File: src/rtl/smpte_line_crc_insert.sv
// HD-SDI line CRC generator/inserter: follows the TRS/line structure of a 20-bit Y/C stream, accumulates
// one 18-bit CRC per channel and writes it into the CR0/CR1 words that follow EAV+LN0+LN1.
module smpte_line_crc_insert #(
   parameter logic INSERT_EN = 1'b1
) (
   input  logic        clk,
   input  logic        rst,
   input  logic        din_valid,
   input  logic [9:0]  din_y,
   input  logic [9:0]  din_c,
   output logic        dout_valid,
   output logic [9:0]  dout_y,
   output logic [9:0]  dout_c,
   output logic [17:0] crc_y,
   output logic [17:0] crc_c,
   output logic        crc_stb,
   output logic        sync_err
);

   // Reflected form of x^18+x^5+x^4+1 for a right-shifting, LSB-first register.
   localparam logic [17:0] CRC_POLY = 18'h23000;

   typedef enum logic [2:0] {
      BLANK,
      ACTIVE,
      LN0,
      LN1,
      CR0,
      CR1
   } state_t;

   state_t      state_q;
   logic [17:0] accY_q;
   logic [17:0] accC_q;
   logic        lineOk_q;
   logic [9:0]  hist0_q;
   logic [9:0]  hist1_q;
   logic [9:0]  hist2_q;
   logic        doutValid_q;
   logic [9:0]  doutY_q;
   logic [9:0]  doutC_q;
   logic [17:0] crcY_q;
   logic [17:0] crcC_q;
   logic        crcStb_q;
   logic        syncErr_q;

   logic [17:0] accY_d;
   logic [17:0] accC_d;
   logic        trsDet;
   logic        isEav;
   logic        isSav;
   logic [9:0]  cr0Y;
   logic [9:0]  cr0C;
   logic [9:0]  cr1Y;
   logic [9:0]  cr1C;

   function automatic logic [17:0] crcStep(input logic [17:0] crc, input logic [9:0] d);
      logic [17:0] r;
      r = crc;
      for (int i = 0; i < 10; i++) begin
         if (r[0] ^ d[i]) r = (r >> 1) ^ CRC_POLY;
         else             r = r >> 1;
      end
      return r;
   endfunction

   always_comb begin
      accY_d = crcStep(accY_q, din_y);
      accC_d = crcStep(accC_q, din_c);
      trsDet = (hist2_q == 10'h3FF) && (hist1_q == 10'h000) && (hist0_q == 10'h000) && din_y[9];
      isEav  = trsDet && din_y[6];
      isSav  = trsDet && !din_y[6];
      // Bit 9 of each CR word is the inverse of bit 8 so the word can never alias a TRS code.
      cr0Y   = {~accY_q[8],  accY_q[8:0]};
      cr0C   = {~accC_q[8],  accC_q[8:0]};
      cr1Y   = {~accY_q[17], accY_q[17:9]};
      cr1C   = {~accC_q[17], accC_q[17:9]};
   end

   always_ff @(posedge clk) begin
      if (rst) begin
         state_q     <= BLANK;
         accY_q      <= '0;
         accC_q      <= '0;
         lineOk_q    <= 1'b0;
         hist0_q     <= '0;
         hist1_q     <= '0;
         hist2_q     <= '0;
         doutValid_q <= 1'b0;
         doutY_q     <= '0;
         doutC_q     <= '0;
         crcY_q      <= '0;
         crcC_q      <= '0;
         crcStb_q    <= 1'b0;
         syncErr_q   <= 1'b0;
      end else begin
         doutValid_q <= din_valid;
         crcStb_q    <= 1'b0;
         syncErr_q   <= 1'b0;
         if (din_valid) begin
            hist2_q <= hist1_q;
            hist1_q <= hist0_q;
            hist0_q <= din_y;
            doutY_q <= din_y;
            doutC_q <= din_c;
            case (state_q)
               BLANK: begin
                  if (isSav) begin
                     accY_q   <= '0;
                     accC_q   <= '0;
                     lineOk_q <= 1'b1;
                     state_q  <= ACTIVE;
                  end else if (isEav) begin
                     lineOk_q  <= 1'b0;
                     syncErr_q <= 1'b1;
                     state_q   <= LN0;
                  end
               end
               ACTIVE: begin
                  if (isSav) begin
                     accY_q    <= '0;
                     accC_q    <= '0;
                     syncErr_q <= 1'b1;
                  end else begin
                     accY_q <= accY_d;
                     accC_q <= accC_d;
                     if (isEav) state_q <= LN0;
                  end
               end
               LN0, LN1, CR0, CR1: begin
                  if (trsDet) begin
                     // A TRS inside the LN/CR trailer breaks the line; resync on it.
                     syncErr_q <= 1'b1;
                     accY_q    <= '0;
                     accC_q    <= '0;
                     lineOk_q  <= isSav;
                     state_q   <= isSav ? ACTIVE : LN0;
                  end else begin
                     case (state_q)
                        LN0, LN1: begin
                           if (lineOk_q) begin
                              accY_q <= accY_d;
                              accC_q <= accC_d;
                           end
                           state_q <= (state_q == LN0) ? LN1 : CR0;
                        end
                        CR0: begin
                           if (INSERT_EN && lineOk_q) begin
                              doutY_q <= cr0Y;
                              doutC_q <= cr0C;
                           end
                           state_q <= CR1;
                        end
                        default: begin
                           if (INSERT_EN && lineOk_q) begin
                              doutY_q <= cr1Y;
                              doutC_q <= cr1C;
                           end
                           if (lineOk_q) begin
                              crcY_q   <= accY_q;
                              crcC_q   <= accC_q;
                              crcStb_q <= 1'b1;
                           end
                           accY_q   <= '0;
                           accC_q   <= '0;
                           lineOk_q <= 1'b0;
                           state_q  <= BLANK;
                        end
                     endcase
                  end
               end
               default: state_q <= BLANK;
            endcase
         end
      end
   end

   assign dout_valid = doutValid_q;
   assign dout_y     = doutY_q;
   assign dout_c     = doutC_q;
   assign crc_y      = crcY_q;
   assign crc_c      = crcC_q;
   assign crc_stb    = crcStb_q;
   assign sync_err   = syncErr_q;

endmodule

File: config.mk
export PLATFORM = ihp-sg13g2
export DESIGN_NAME = smpte_line_crc_insert
export DESIGN_NICKNAME = d
export VERILOG_FILES = /design/src/rtl/smpte_line_crc_insert.sv
export SDC_FILE = /design/constraint.sdc
export NUM_CORES = 1
export LEC_CHECK = 0
export BUFFER_PORTS_ARGS = -buffer_cell sg13g2_buf_2
export CELL_PAD_IN_SITES_DETAIL_PLACEMENT = 0
export CELL_PAD_IN_SITES_GLOBAL_PLACEMENT = 1
export CORE_MARGIN = 35
export CORE_UTILIZATION = 50
export CTS_CLUSTER_DIAMETER = 120
export DETAILED_ROUTE_END_ITERATION = 12
export GPL_TIMING_DRIVEN = 0
export PLACE_DENSITY_LB_ADDON = 0.3
export SYNTH_ARGS = -nofsm -noshare
export SYNTH_HDL_FRONTEND = slang
export SYNTH_SLANG_ARGS = --single-unit
File: constraint.sdc
create_clock -name clk -period 2.1 [get_ports clk]
set_input_delay 0.42 -clock clk [delete_from_list [all_inputs] [get_ports clk]]
set_output_delay 0.42 -clock clk [all_outputs]
set_load 0.005 [all_outputs]
### Yosys cells after proc, flatten, opt, wreduce, memory -nomap -nowiden

Index checks and enable logic that the tools add are counted.

| storage, ports and cells | value |
|---|---|
| flip-flop bits (word level) | 129 |
| bits of input ports | 23 |
| output and inout port bits | 59 |
| logic and storage cells | 154 |

| operators by class | value |
|---|---|
| equality and inequality tests | 12 |
| mux-type cells | 60 |
| bitwise logic cells | 48 |
| reduce and logical (&&, ||, !) cells | 20 |

Operators by type and width:

| kind | number |
|---|---|
| $mux 18 | 27 |
| $pmux 18 s3 | 2 |
| $mux 10 | 8 |
| $pmux 18 s2 | 2 |
| $not 2->3 | 20 |
| $pmux 10 s2 | 2 |
| $logic_not 10->1 | 2 |
| $xor 1x1->1 | 20 |
| $mux 3 | 5 |
| $eq 10x10->1 const B | 1 |
| $reduce_and 5->1 | 2 |
| $mux 1 | 9 |
| $ne 3x3->1 const B | 3 |
| $pmux 3 s3 | 1 |
| $not 1->1 | 8 |
| $reduce_or 7->1 | 1 |
| $eq 3x2->1 const B | 2 |
| $eq 3x3->1 const B | 2 |
| $pmux 3 s2 | 1 |
| $logic_and 1x1->1 | 5 |
| $ne 2x2->1 const B | 2 |
| $ne 4x4->1 const B | 1 |
| $reduce_and 4->1 | 1 |
| $reduce_or 2->1 | 2 |
| 11 further kinds | 11 |

### Depth between registers and ports, before layout

Gate-level depths: netlist (run 1).

| depth | value |
|---|---|
| depth after elaboration | 24 |
| depth in mapped cells | 10 |

### Worst setup path after synthesis (run 1)

OpenSTA, ideal clock, no wires.

| timing | value |
|---|---|
| kind | in2reg |
| from | input din_y[9] |
| to | register accC_q[10] |
| setup time | 0.128 ns |
| arrival time | 1.344 ns |
| slack | 0.628 ns |
| stages | 9 |
| cells stage by stage | nand2b_1 -> nor4_2 -> nand4_1 -> buf_4 -> a21o_1 -> nand3b_1 -> buf_4 -> buf_8 -> o21ai_1 |

| on the way | value |
|---|---|
| cells in the longest elaborated chain, start to end | 4 |
| elaborated cells between the ends (all ways) | 9 |

RTL lines:

| item | line | RTL |
|---|---|---|
| start, declared | 9 | `input logic [9:0] din_y,` |
| $logic_and 1x1->1 (*) | 70 | `trsDet = (hist2_q == 10'h3FF) && (hist1_q == 10'h000) && (hist0_q == 10'h000) && din_y[9];` |
| $logic_and 1x1->1 | 72 | `isSav = trsDet && !din_y[6];` |
| $ne 2x2->1 (no line) or $mux 18 (tied branches) | -- |  |
| $reduce_and 5->1 (no line) or $pmux 18 s3 (tied branches) | -- |  |
| end signal, assigned | 84 | `accC_q <= '0;` |
| end signal, assigned | 110 | `accC_q <= '0;` |
| end signal, assigned | 122 | `accC_q <= '0;` |
| end, declared | 34 | `logic [17:0] accC_q;` |

Mark *: on every way between the ends. The rest lies on a longest branch, timed or not.
A chain may end at the register's enable or synchronous reset.

### Worst setup path after layout (run 1)

| timing | value |
|---|---|
| from | register hist0_q[3] |
| to | register accY_q[17] |

| on the way | value |
|---|---|
| cells in the longest elaborated chain, start to end | 6 |
| elaborated cells between the ends (all ways) | 11 |

RTL lines:

| item | line | RTL |
|---|---|---|
| start, declared | 36 | `logic [9:0] hist0_q;` |
| start signal, assigned | 103 | `hist0_q <= din_y;` |
| $logic_not 10->1 (*) | 70 |  |
| $logic_and 1x1->1 (*) (2 in a row) | 70 |  |
| $logic_and 1x1->1 | 72 |  |
| $ne 2x2->1 (no line) or $mux 18 (tied branches) | -- |  |
| $reduce_and 5->1 (no line) or $pmux 18 s3 (tied branches) | -- |  |
| end signal, assigned | 125 | `accY_q <= accY_d;` |
| end signal, assigned | 142 | `accY_q <= accY_d;` |
| end, declared | 33 | `logic [17:0] accY_q;` |

Marks and branches as above.

==> metrics.cfg, run 1 <==
[critical_path]
cpMostUsedCell=buf_4
max_stage_delay_ns=0.23
critPathBufInv=6
cpLargestDelayFamily=buffers and inverters
cp-start-kind=flop
endpoint_kind=flop
setup.worst_path.class=flop to flop
cp_slowest_cell=or4_1
required_ns=2.33
cp_max_fo=8
r2r_slack_ns=0.12
path_cells=or4_1, nor4_2, nand4_1, buf_4, buf_2, a21o_1, buf_4, buf_1, nand2b_1, buf_4, buf_2, o21ai_1
critPathArrivalTime_ns=2.21

[timing]
setup_violations=0
max-slew-margin-rel_pct=89.0
fmax_mhz=505
maxSlewViolCount=0
hold_ws_ns=0.240
fanout_violations=1
worstMarginPinSlew_ns=0.277
rsz0062_at_grt=no
hold_viol=0
final.min_clock_period_ns=1.98
finalCritPeriodShare_pct=94.3
final.setup.tns_ns=0
finalClockSkew_ns=0.0190

[drt]
wl_per_cell_um=28.5
drcViolationCount=0
drt-vias-per-instance=5.62
dr.first_iter.drc_count=310
vias=5890
drt-total-wl_mm=29.8
detail-route-antenna-nets=0
first_pass_iters=5

[yosys]
ys_types=30
synth_area_mm2=0.0120
synth_warnings=1
synthFlopType=dfrbpq_1
synth_commonest_cells=nand2_1 (176), dfrbpq_1 (129), a21oi_1 (80)
synth-seq-cells=129
synthCells=738
yosysMostFrequentCell=nand2_1
yosysTopAreaCell=dfrbpq_1
synth.avg_cell_area_um2=16.2
netlist_top_cells_area=dfrbpq_1 (53%), nand2_1 (11%), xnor2_1 (6.7%)
synth-seq-area-share_pct=52.8
synth_top_cell_area_share_pct=52.8

[pwr]
p_switching_mw=1.11
pwr-share-clk_pct=46.5
p_per_area_mw_per_mm2=440
intPower_mw=5.73
p_sw_share_pct=16.2
p_leak_nw=575
combinationalPowerShare_pct=3.8
seqPwrFrac_pct=49.7
ir_worst_vdd_mv=12.0

[place]
hpwl_mm=23.9
portBuffers=78
place_congestion=0.547
placed_cell_area_mm2=0.0140

[floorplan]
die_area_mm2=0.0505
dieHeight_um=225
core.rowCount=40
initial_core_util_pct=51.2
core_mm2=0.0234
die_w_um=225
pin_count=82
tapCellCount=0

[clock_tree]
root_buffer=buf_8
clk_pin_slew_ns=0.03
cts.sink_count=129
cts_buffers=49
clock_path_buffers=3
insertion_delay_ns=0.38
cts_hold_buf=0
cts_htree_levels=5
postCtsSetupRepairBufs=0
cts_tree=built

[global_routing]
grt_max_degree=17
antenna_found_initial=0
grt_pass1_wl_mm=44.8
grt_usage_pct=7.79
grt_pass1_vias=6197
overflow=0

[final_layout]
fin_util_pct=66.4
syn2layout_area_growth_pct=29.7
fin_nets=1072
drive_above_1_share_pct=15.5
final_area_mm2=0.0155
antennaDiodeCount=0

[flow_run]
maxCapViolCount=0

[outcome]
status=finished with violations
violations=max-fanout violations

[min_path]
hold_class=primary input to flop

## routing by layer
metal / GRT usage (%) / wire [um] / vias up
Metal3: 13.5 / 14200 / 126
Metal2: 17.9 / 14800 / 2685
Metal4: 0.186 / 814 / 0
Metal5: 0 / 0 / -
Metal1: - / - / 3079
## final cells by class
class | instances | area (um2)
multi-input combinational | 535 | 5040
timing repair buffer | 132 | 1110
inverter | 13 | 70.8
fill | 1218 | 7850
buffer | 60 | 544
clock inverter | 1 | 5.44
sequential | 129 | 6320
clock buffer | 49 | 1500
tie | 129 | 936
## logic make-up (layout without fill, tap and decap cells)
logic type	count (synthesis)	count (layout)	synth area share (%)
DFF	129	129	52.8
and+or+nand+nor	291	291	19.9
xor gates and xnor gates	61	61	7.40
buffers and inverters	73	255	5.14
AOI/OAI and AO/OA	180	180	14.2
muxes	3	3	0.455
other	1	129	0.0606
## layout by cell type (no fill, tap or decap)
master	synthesis	layout
a21o_1	5	5
nor2_1	11	11
or2_1	12	12
a221oi_1	4	4
nor3_1	4	4
nor3_2	1	1
inv_1	13	14
buf_1	34	84
nand4_1	3	3
xnor2_1	55	55
a21oi_1	80	80
buf_4	6	6
and4_1	2	2
nand2b_1	18	18
dfrbpq_1	129	129
mux2_1	3	3
nand3b_1	3	3
and2_1	3	3
nor2b_1	4	4
buf_2	18	100
nor4_2	3	4
nand2_1	176	176
xor2_1	6	6
buf_8	2	35
nand3_1	49	49
or4_1	1	1
a22oi_1	18	18
buf_16	0	16
tiehi	1	129
o21ai_1	73	73
## repair_timing
item | 4_1_cts | 5_1_grt
setup endpoints to repair | 7 | 16
pin swaps | 0 | 0
resized for setup | 1 | 4
gates cloned | 0 | 0
## power groups by stage
stage               Combinational [mW]  Sequential (mW)  Clock (mW)
detailed placement               0.253             3.42           0
global placement                 0.235             3.42           0
CTS                              0.255             3.39        3.20
finish                           0.260             3.39        3.18
global route                     0.288             3.39        3.34
floorplan                        0.153             3.41           0
## final timing paths
kind	from	end	cells after the start
hold / removal	din_c[7]	dout_c[7]	3
hold reg to reg	crc_y[5]	crc_y[5]	2
setup reg to reg	hist0_q[3]	accY_q[17]	12
setup / recovery	hist0_q[3]	accY_q[17]	12
## metrics by stage
step / cells / total power, mW / worst slack (ns)
after floorplan: 866 / 3.57 / 0.628
after global placement: 944 / 3.65 / 0.320
after detailed placement: 998 / 3.67 / -0.216
after CTS: 1048 / 6.85 / 0.0239
after global routing: 1048 / 7.02 / 0.0426
final: 1048 / 6.83 / 0.120
## worst register-to-register path: stages (launching register included)
cell and delay [ns]:
dfrbpq_1 0.22, or4_1 0.23, nor4_2 0.13, nand4_1 0.17, buf_4 0.13, buf_2 0.13, a21o_1 0.15, buf_4 0.09
buf_1 0.14, nand2b_1 0.12, buf_4 0.08, buf_2 0.13, o21ai_1 0.11
## flip-flops by register name, summed over array words and instances, names as in the netlist, 3 cells and up
name	cells
hist1_q	10
hist2_q	10
accY_q	18
state_q	3
crc_c	18
accC_q	18
dout_y	10
crc_y	18
dout_c	10
hist0_q	10
Note: power is estimated with default switching activity, not from simulation.
==> run 2, diff against run 1 <==
--- a/config.mk
+++ b/config.mk
@@ -10,6 +10,7 @@
 export CELL_PAD_IN_SITES_GLOBAL_PLACEMENT = 1
 export CORE_MARGIN = 35
 export CORE_UTILIZATION = 50
+export CTS_BUF_LIST = sg13g2_buf_16
 export CTS_CLUSTER_DIAMETER = 120
 export DETAILED_ROUTE_END_ITERATION = 12
 export GPL_TIMING_DRIVEN = 0
==> constraint.sdc (replaced) <==
create_clock -name clk -period 2.1 [get_ports clk]
set_input_delay 0.105 -clock clk [delete_from_list [all_inputs] [get_ports clk]]
set_output_delay 0.105 -clock clk [all_outputs]
set_load 0.005 [all_outputs]
==> metrics.cfg, run 2 (synthesis gave the netlist of run 1 again) <==
[outcome]
status=finished with violations
violations=max-fanout violations

[clock_tree]
cts_htree_levels=5
clk_pin_slew_ns=0.02
clock_path_buffers=3
cts.sink_count=129
root_buffer=buf_16
insertion_delay_ns=0.29
cts_buffers=49
cts_tree=built

[timing]
hold_ws_ns=0.0222
fanout_violations=1
final.min_clock_period_ns=1.96
fmax_mhz=509
final.setup.tns_ns=0
finalClockSkew_ns=0.00860
setup_violations=0
max-slew-margin-rel_pct=89.3
worstMarginPinSlew_ns=0.268
hold_viol=0
finalCritPeriodShare_pct=93.5
rsz0062_at_grt=no
maxSlewViolCount=0

[global_routing]
grt_max_degree=17
overflow=0
grt_usage_pct=7.80
grt_pass1_vias=6208
grt_pass1_wl_mm=44.9
antenna_found_initial=0

[critical_path]
setup.worst_path.class=flop to flop
cp_max_fo=8
critPathArrivalTime_ns=2.12
required_ns=2.25
cp-start-kind=flop
endpoint_kind=flop

[flow_run]
maxCapViolCount=0

[place]
place_congestion=0.547
hpwl_mm=23.9
placed_cell_area_mm2=0.0140
portBuffers=78

[pwr]
p_total_mw=8.15
ir_worst_vdd_mv=8.98
p_leak_nw=555
p_per_area_mw_per_mm2=500

[floorplan]
pin_count=82
core.rowCount=40
core_mm2=0.0234
tapCellCount=0
initial_core_util_pct=51.2
die_area_mm2=0.0505
die_w_um=225
dieHeight_um=225

[final_layout]
final_area_mm2=0.0163
antennaDiodeCount=0
n_fill_cell=1131
final_cell_mix=nand2_1 (176), dfrbpq_1 (129), tiehi (129)
syn2layout_area_growth_pct=36.3
final_common_cell=nand2_1
fin_nets=1076
fin_util_pct=69.8
drive_above_1_share_pct=15.4

[drt]
drt-total-wl_mm=29.9
vias=5957
detail-route-antenna-nets=0
dr.first_iter.drc_count=357
first_pass_iters=4
drt-vias-per-instance=5.66
wl_per_cell_um=28.4
drcViolationCount=0

[min_path]
hold_class=primary input to flop

==> run 2: metrics by stage <==
stage | std cells | setup WS, ns
5_1_grt | 1052 | 0.0422
3_3_place_gp | 944 | 0.528
6_report | 1052 | 0.137
4_1_cts | 1052 | 0.0239
2_1_floorplan | 866 | 0.802
3_5_place_dp | 998 | -0.00481
==> run 2: repair_timing <==
action | 4_1_cts | 5_1_grt
setup buffers | 0 | 0
hold endpoints to repair | 4 | 0
setup endpoints to repair | 7 | 16
gates cloned | 0 | 0
gates resized for setup | 1 | 4
pin swaps | 0 | 0
hold buffers | 4 | 0
==> run 2: worst max-delay path: stages, from the launching register on <==
cell and delay (ns):
dfrbpq_1 0.21, or4_1 0.23, nor4_2 0.13, nand4_1 0.18, buf_4 0.13, buf_2 0.13
a21o_1 0.16, buf_4 0.09, buf_1 0.14, nand2b_1 0.12, buf_4 0.08, buf_2 0.13
o21ai_1 0.11
==> run 2: cell type report <==
| type | instances | area, um2 | share of cell area [%] |
|---|---|---|---|
| clock buffers | 49 | 2220 | 13.6 |
| flip-flops and latches | 129 | 6320 | 38.8 |
| inverters | 13 | 70.8 | 0.434 |
| tie cells | 129 | 936 | 5.74 |
| clock inverters | 1 | 5.44 | 0.0334 |
| repair buffers | 136 | 1170 | 7.19 |
| plain buffers | 60 | 544 | 3.34 |
| multi-input cells | 535 | 5040 | 30.9 |
==> run 2: worst paths after layout <==
check                           startpoint          to  slack (ns)  cells after the start
worst max register to register  hist0_q[3]  accY_q[17]        0.14                     12
worst min-delay path              din_c[4]   dout_c[4]        0.02                      3
worst min register to register    crc_y[5]    crc_y[5]        0.29                      2
worst max-delay path            hist0_q[3]  accY_q[17]        0.14                     12
==> run 2: metal layers <==
metal	GRT usage, %	vias to the layer above	wire length, um
Metal1	-	3091	-
Metal2	18.1	2718	14900
Metal3	13.4	146	14200
Metal4	0.0675	2	796
Metal5	0	-	3
==> run 2: power by group <==
part / internal [mW] / switching [mW] / total (mW)
registers: 3.38 / 0.0168 / 3.40
clock network: 3.37 / 1.11 / 4.48
logic: 0.0957 / 0.169 / 0.265
total: 6.85 / 1.30 / 8.15
==> run 3, diff against run 2 <==
--- a/config.mk
+++ b/config.mk
@@ -8,8 +8,8 @@
 export BUFFER_PORTS_ARGS = -buffer_cell sg13g2_buf_2
 export CELL_PAD_IN_SITES_DETAIL_PLACEMENT = 0
 export CELL_PAD_IN_SITES_GLOBAL_PLACEMENT = 1
-export CORE_MARGIN = 35
-export CORE_UTILIZATION = 50
+export CORE_MARGIN = 24
+export CORE_UTILIZATION = 44
 export CTS_BUF_LIST = sg13g2_buf_16
 export CTS_CLUSTER_DIAMETER = 120
 export DETAILED_ROUTE_END_ITERATION = 12
==> metrics.cfg, run 3 (synthesis gave the netlist of run 1 again) <==
[global_routing]
grt_max_degree=17
antenna_found_initial=0
overflow=0
grt_pass1_wl_mm=43.6
grt_usage_pct=8.56
grt_pass1_vias=6191

[final_layout]
syn2layout_area_growth_pct=36.3
final_common_cell=nand2_1
antennaDiodeCount=0
final_cells=1052
fin_nets=1076
drive_above_1_share_pct=15.5
final_cell_mix=nand2_1 (176), dfrbpq_1 (129), tiehi (129)

[drt]
wl_metal2_mm=14.2
first_pass_iters=4
detail-route-antenna-nets=0
wl_per_cell_um=27.5
drcViolationCount=0
wl_metal3_mm=14.0
dr.first_iter.drc_count=245
drt-vias-per-instance=5.59
vias=5885
dr_wl_metal4_um=716
drt-total-wl_mm=28.9

[critical_path]
cp-start-kind=flop
setup.worst_path.class=flop to flop
endpoint_kind=flop
critPathArrivalTime_ns=2.08
required_ns=2.25
cp_max_fo=8

[place]
place_congestion=0.537
hpwl_mm=22.9
dpl.cell_count=998
portBuffers=78

[pwr]
ir_worst_vdd_mv=24.6
p_per_area_mw_per_mm2=499
p_leak_nw=723

[floorplan]
initial_core_util_pct=45.8
core.rowCount=42
die_w_um=213
die_area_mm2=0.0453
core_mm2=0.0261
dieHeight_um=213
tapCellCount=0
pin_count=82

[clock_tree]
clk_pin_slew_ns=0.02
postCtsSetupRepairBufs=0
cts_tree=built
root_buffer=buf_16
cts_buffers=49
cts_htree_levels=5
insertion_delay_ns=0.28
clock_path_buffers=3
cts.sink_count=129

[timing]
max-slew-margin-rel_pct=89.5
maxSlewViolCount=0
finalCritPeriodShare_pct=92.2
hold_viol=0
finalClockSkew_ns=0.00489
final.min_clock_period_ns=1.94
final.setup.tns_ns=0
fmax_mhz=517
fanout_violations=1
setup_violations=0
rsz0062_at_grt=no
worstMarginPinSlew_ns=0.263

[flow_run]
maxCapViolCount=0

[min_path]
hold_class=primary input to flop

[outcome]
violations=max-fanout violations
status=finished with violations

[run 3: changes by cell type in the layout (fill, tap and decap cells not counted)]
cell   delta
buf_1     -1
buf_2     +1
[run 3: power breakdown]
group	total [mW]	internal, mW	switching (mW)
clock network	4.48	3.37	1.11
logic	0.262	0.0956	0.167
registers	3.40	3.38	0.0190
total	8.14	6.85	1.29
[run 3: final cells by class]
class / instances / area, um2
buffer: 60 / 544
inverter: 13 / 70.8
clock buffer: 49 / 2220
clock inverter: 1 / 5.44
tie: 129 / 936
sequential: 129 / 6320
multi-input combinational: 535 / 5040
timing repair buffer: 136 / 1170
fill: 1362 / 9830
[run 3: final timing paths]
kind | start | endpoint | slack, ns | cells after the start
max | hist0_q[3] | accC_q[15] | 0.16 | 12
min | din_c[2] | dout_c[2] | 0.02 | 3
max reg2reg | hist0_q[3] | accC_q[15] | 0.16 | 12
min reg2reg | crc_y[6] | crc_y[6] | 0.29 | 2
[run 3: routing by layer]
| metal | vias to the layer above | share of wire (%) | global-route usage, % |
|---|---|---|---|
| Metal2 | 2677 | 49 | 19.5 |
| Metal4 | 0 | 2.5 | 0.00969 |
| Metal1 | 3094 | - | - |
| Metal5 | - | 0 | 0 |
| Metal3 | 114 | 49 | 15.1 |
[run 3: critical path, cell delays in order, from the launching register on]
cell and delay, ns:
dfrbpq_1 0.21, or4_1 0.24, nor4_2 0.12, nand4_1 0.14
buf_4 0.12, buf_2 0.13, a21o_1 0.15, buf_4 0.09
buf_1 0.15, nand2b_1 0.12, buf_4 0.08, buf_2 0.14
o21ai_1 0.12
[run 3: metrics by stage]
stage	hold WS (ns)	util [%]	power, mW	instance area [um2]	setup WS (ns)
after floorplan	0.204	-	3.57	12900	0.802
after global placement	0.283	52.0	3.66	13600	0.592
after detailed placement	0.287	53.5	3.67	14000	0.0805
after CTS	0.00300	62.3	8.16	16300	0.0393
after global routing	0.00884	62.4	8.33	16300	0.0215
final	0.0176	62.4	8.14	16300	0.165
[run 3: what timing repair did]
| action | 4_1_cts | 5_1_grt |
|---|---|---|
| resized for setup | 0 | 6 |
| endpoints found under the hold margin | 4 | 0 |
| setup endpoints to repair | 0 | 24 |
| hold buffers | 4 | 0 |
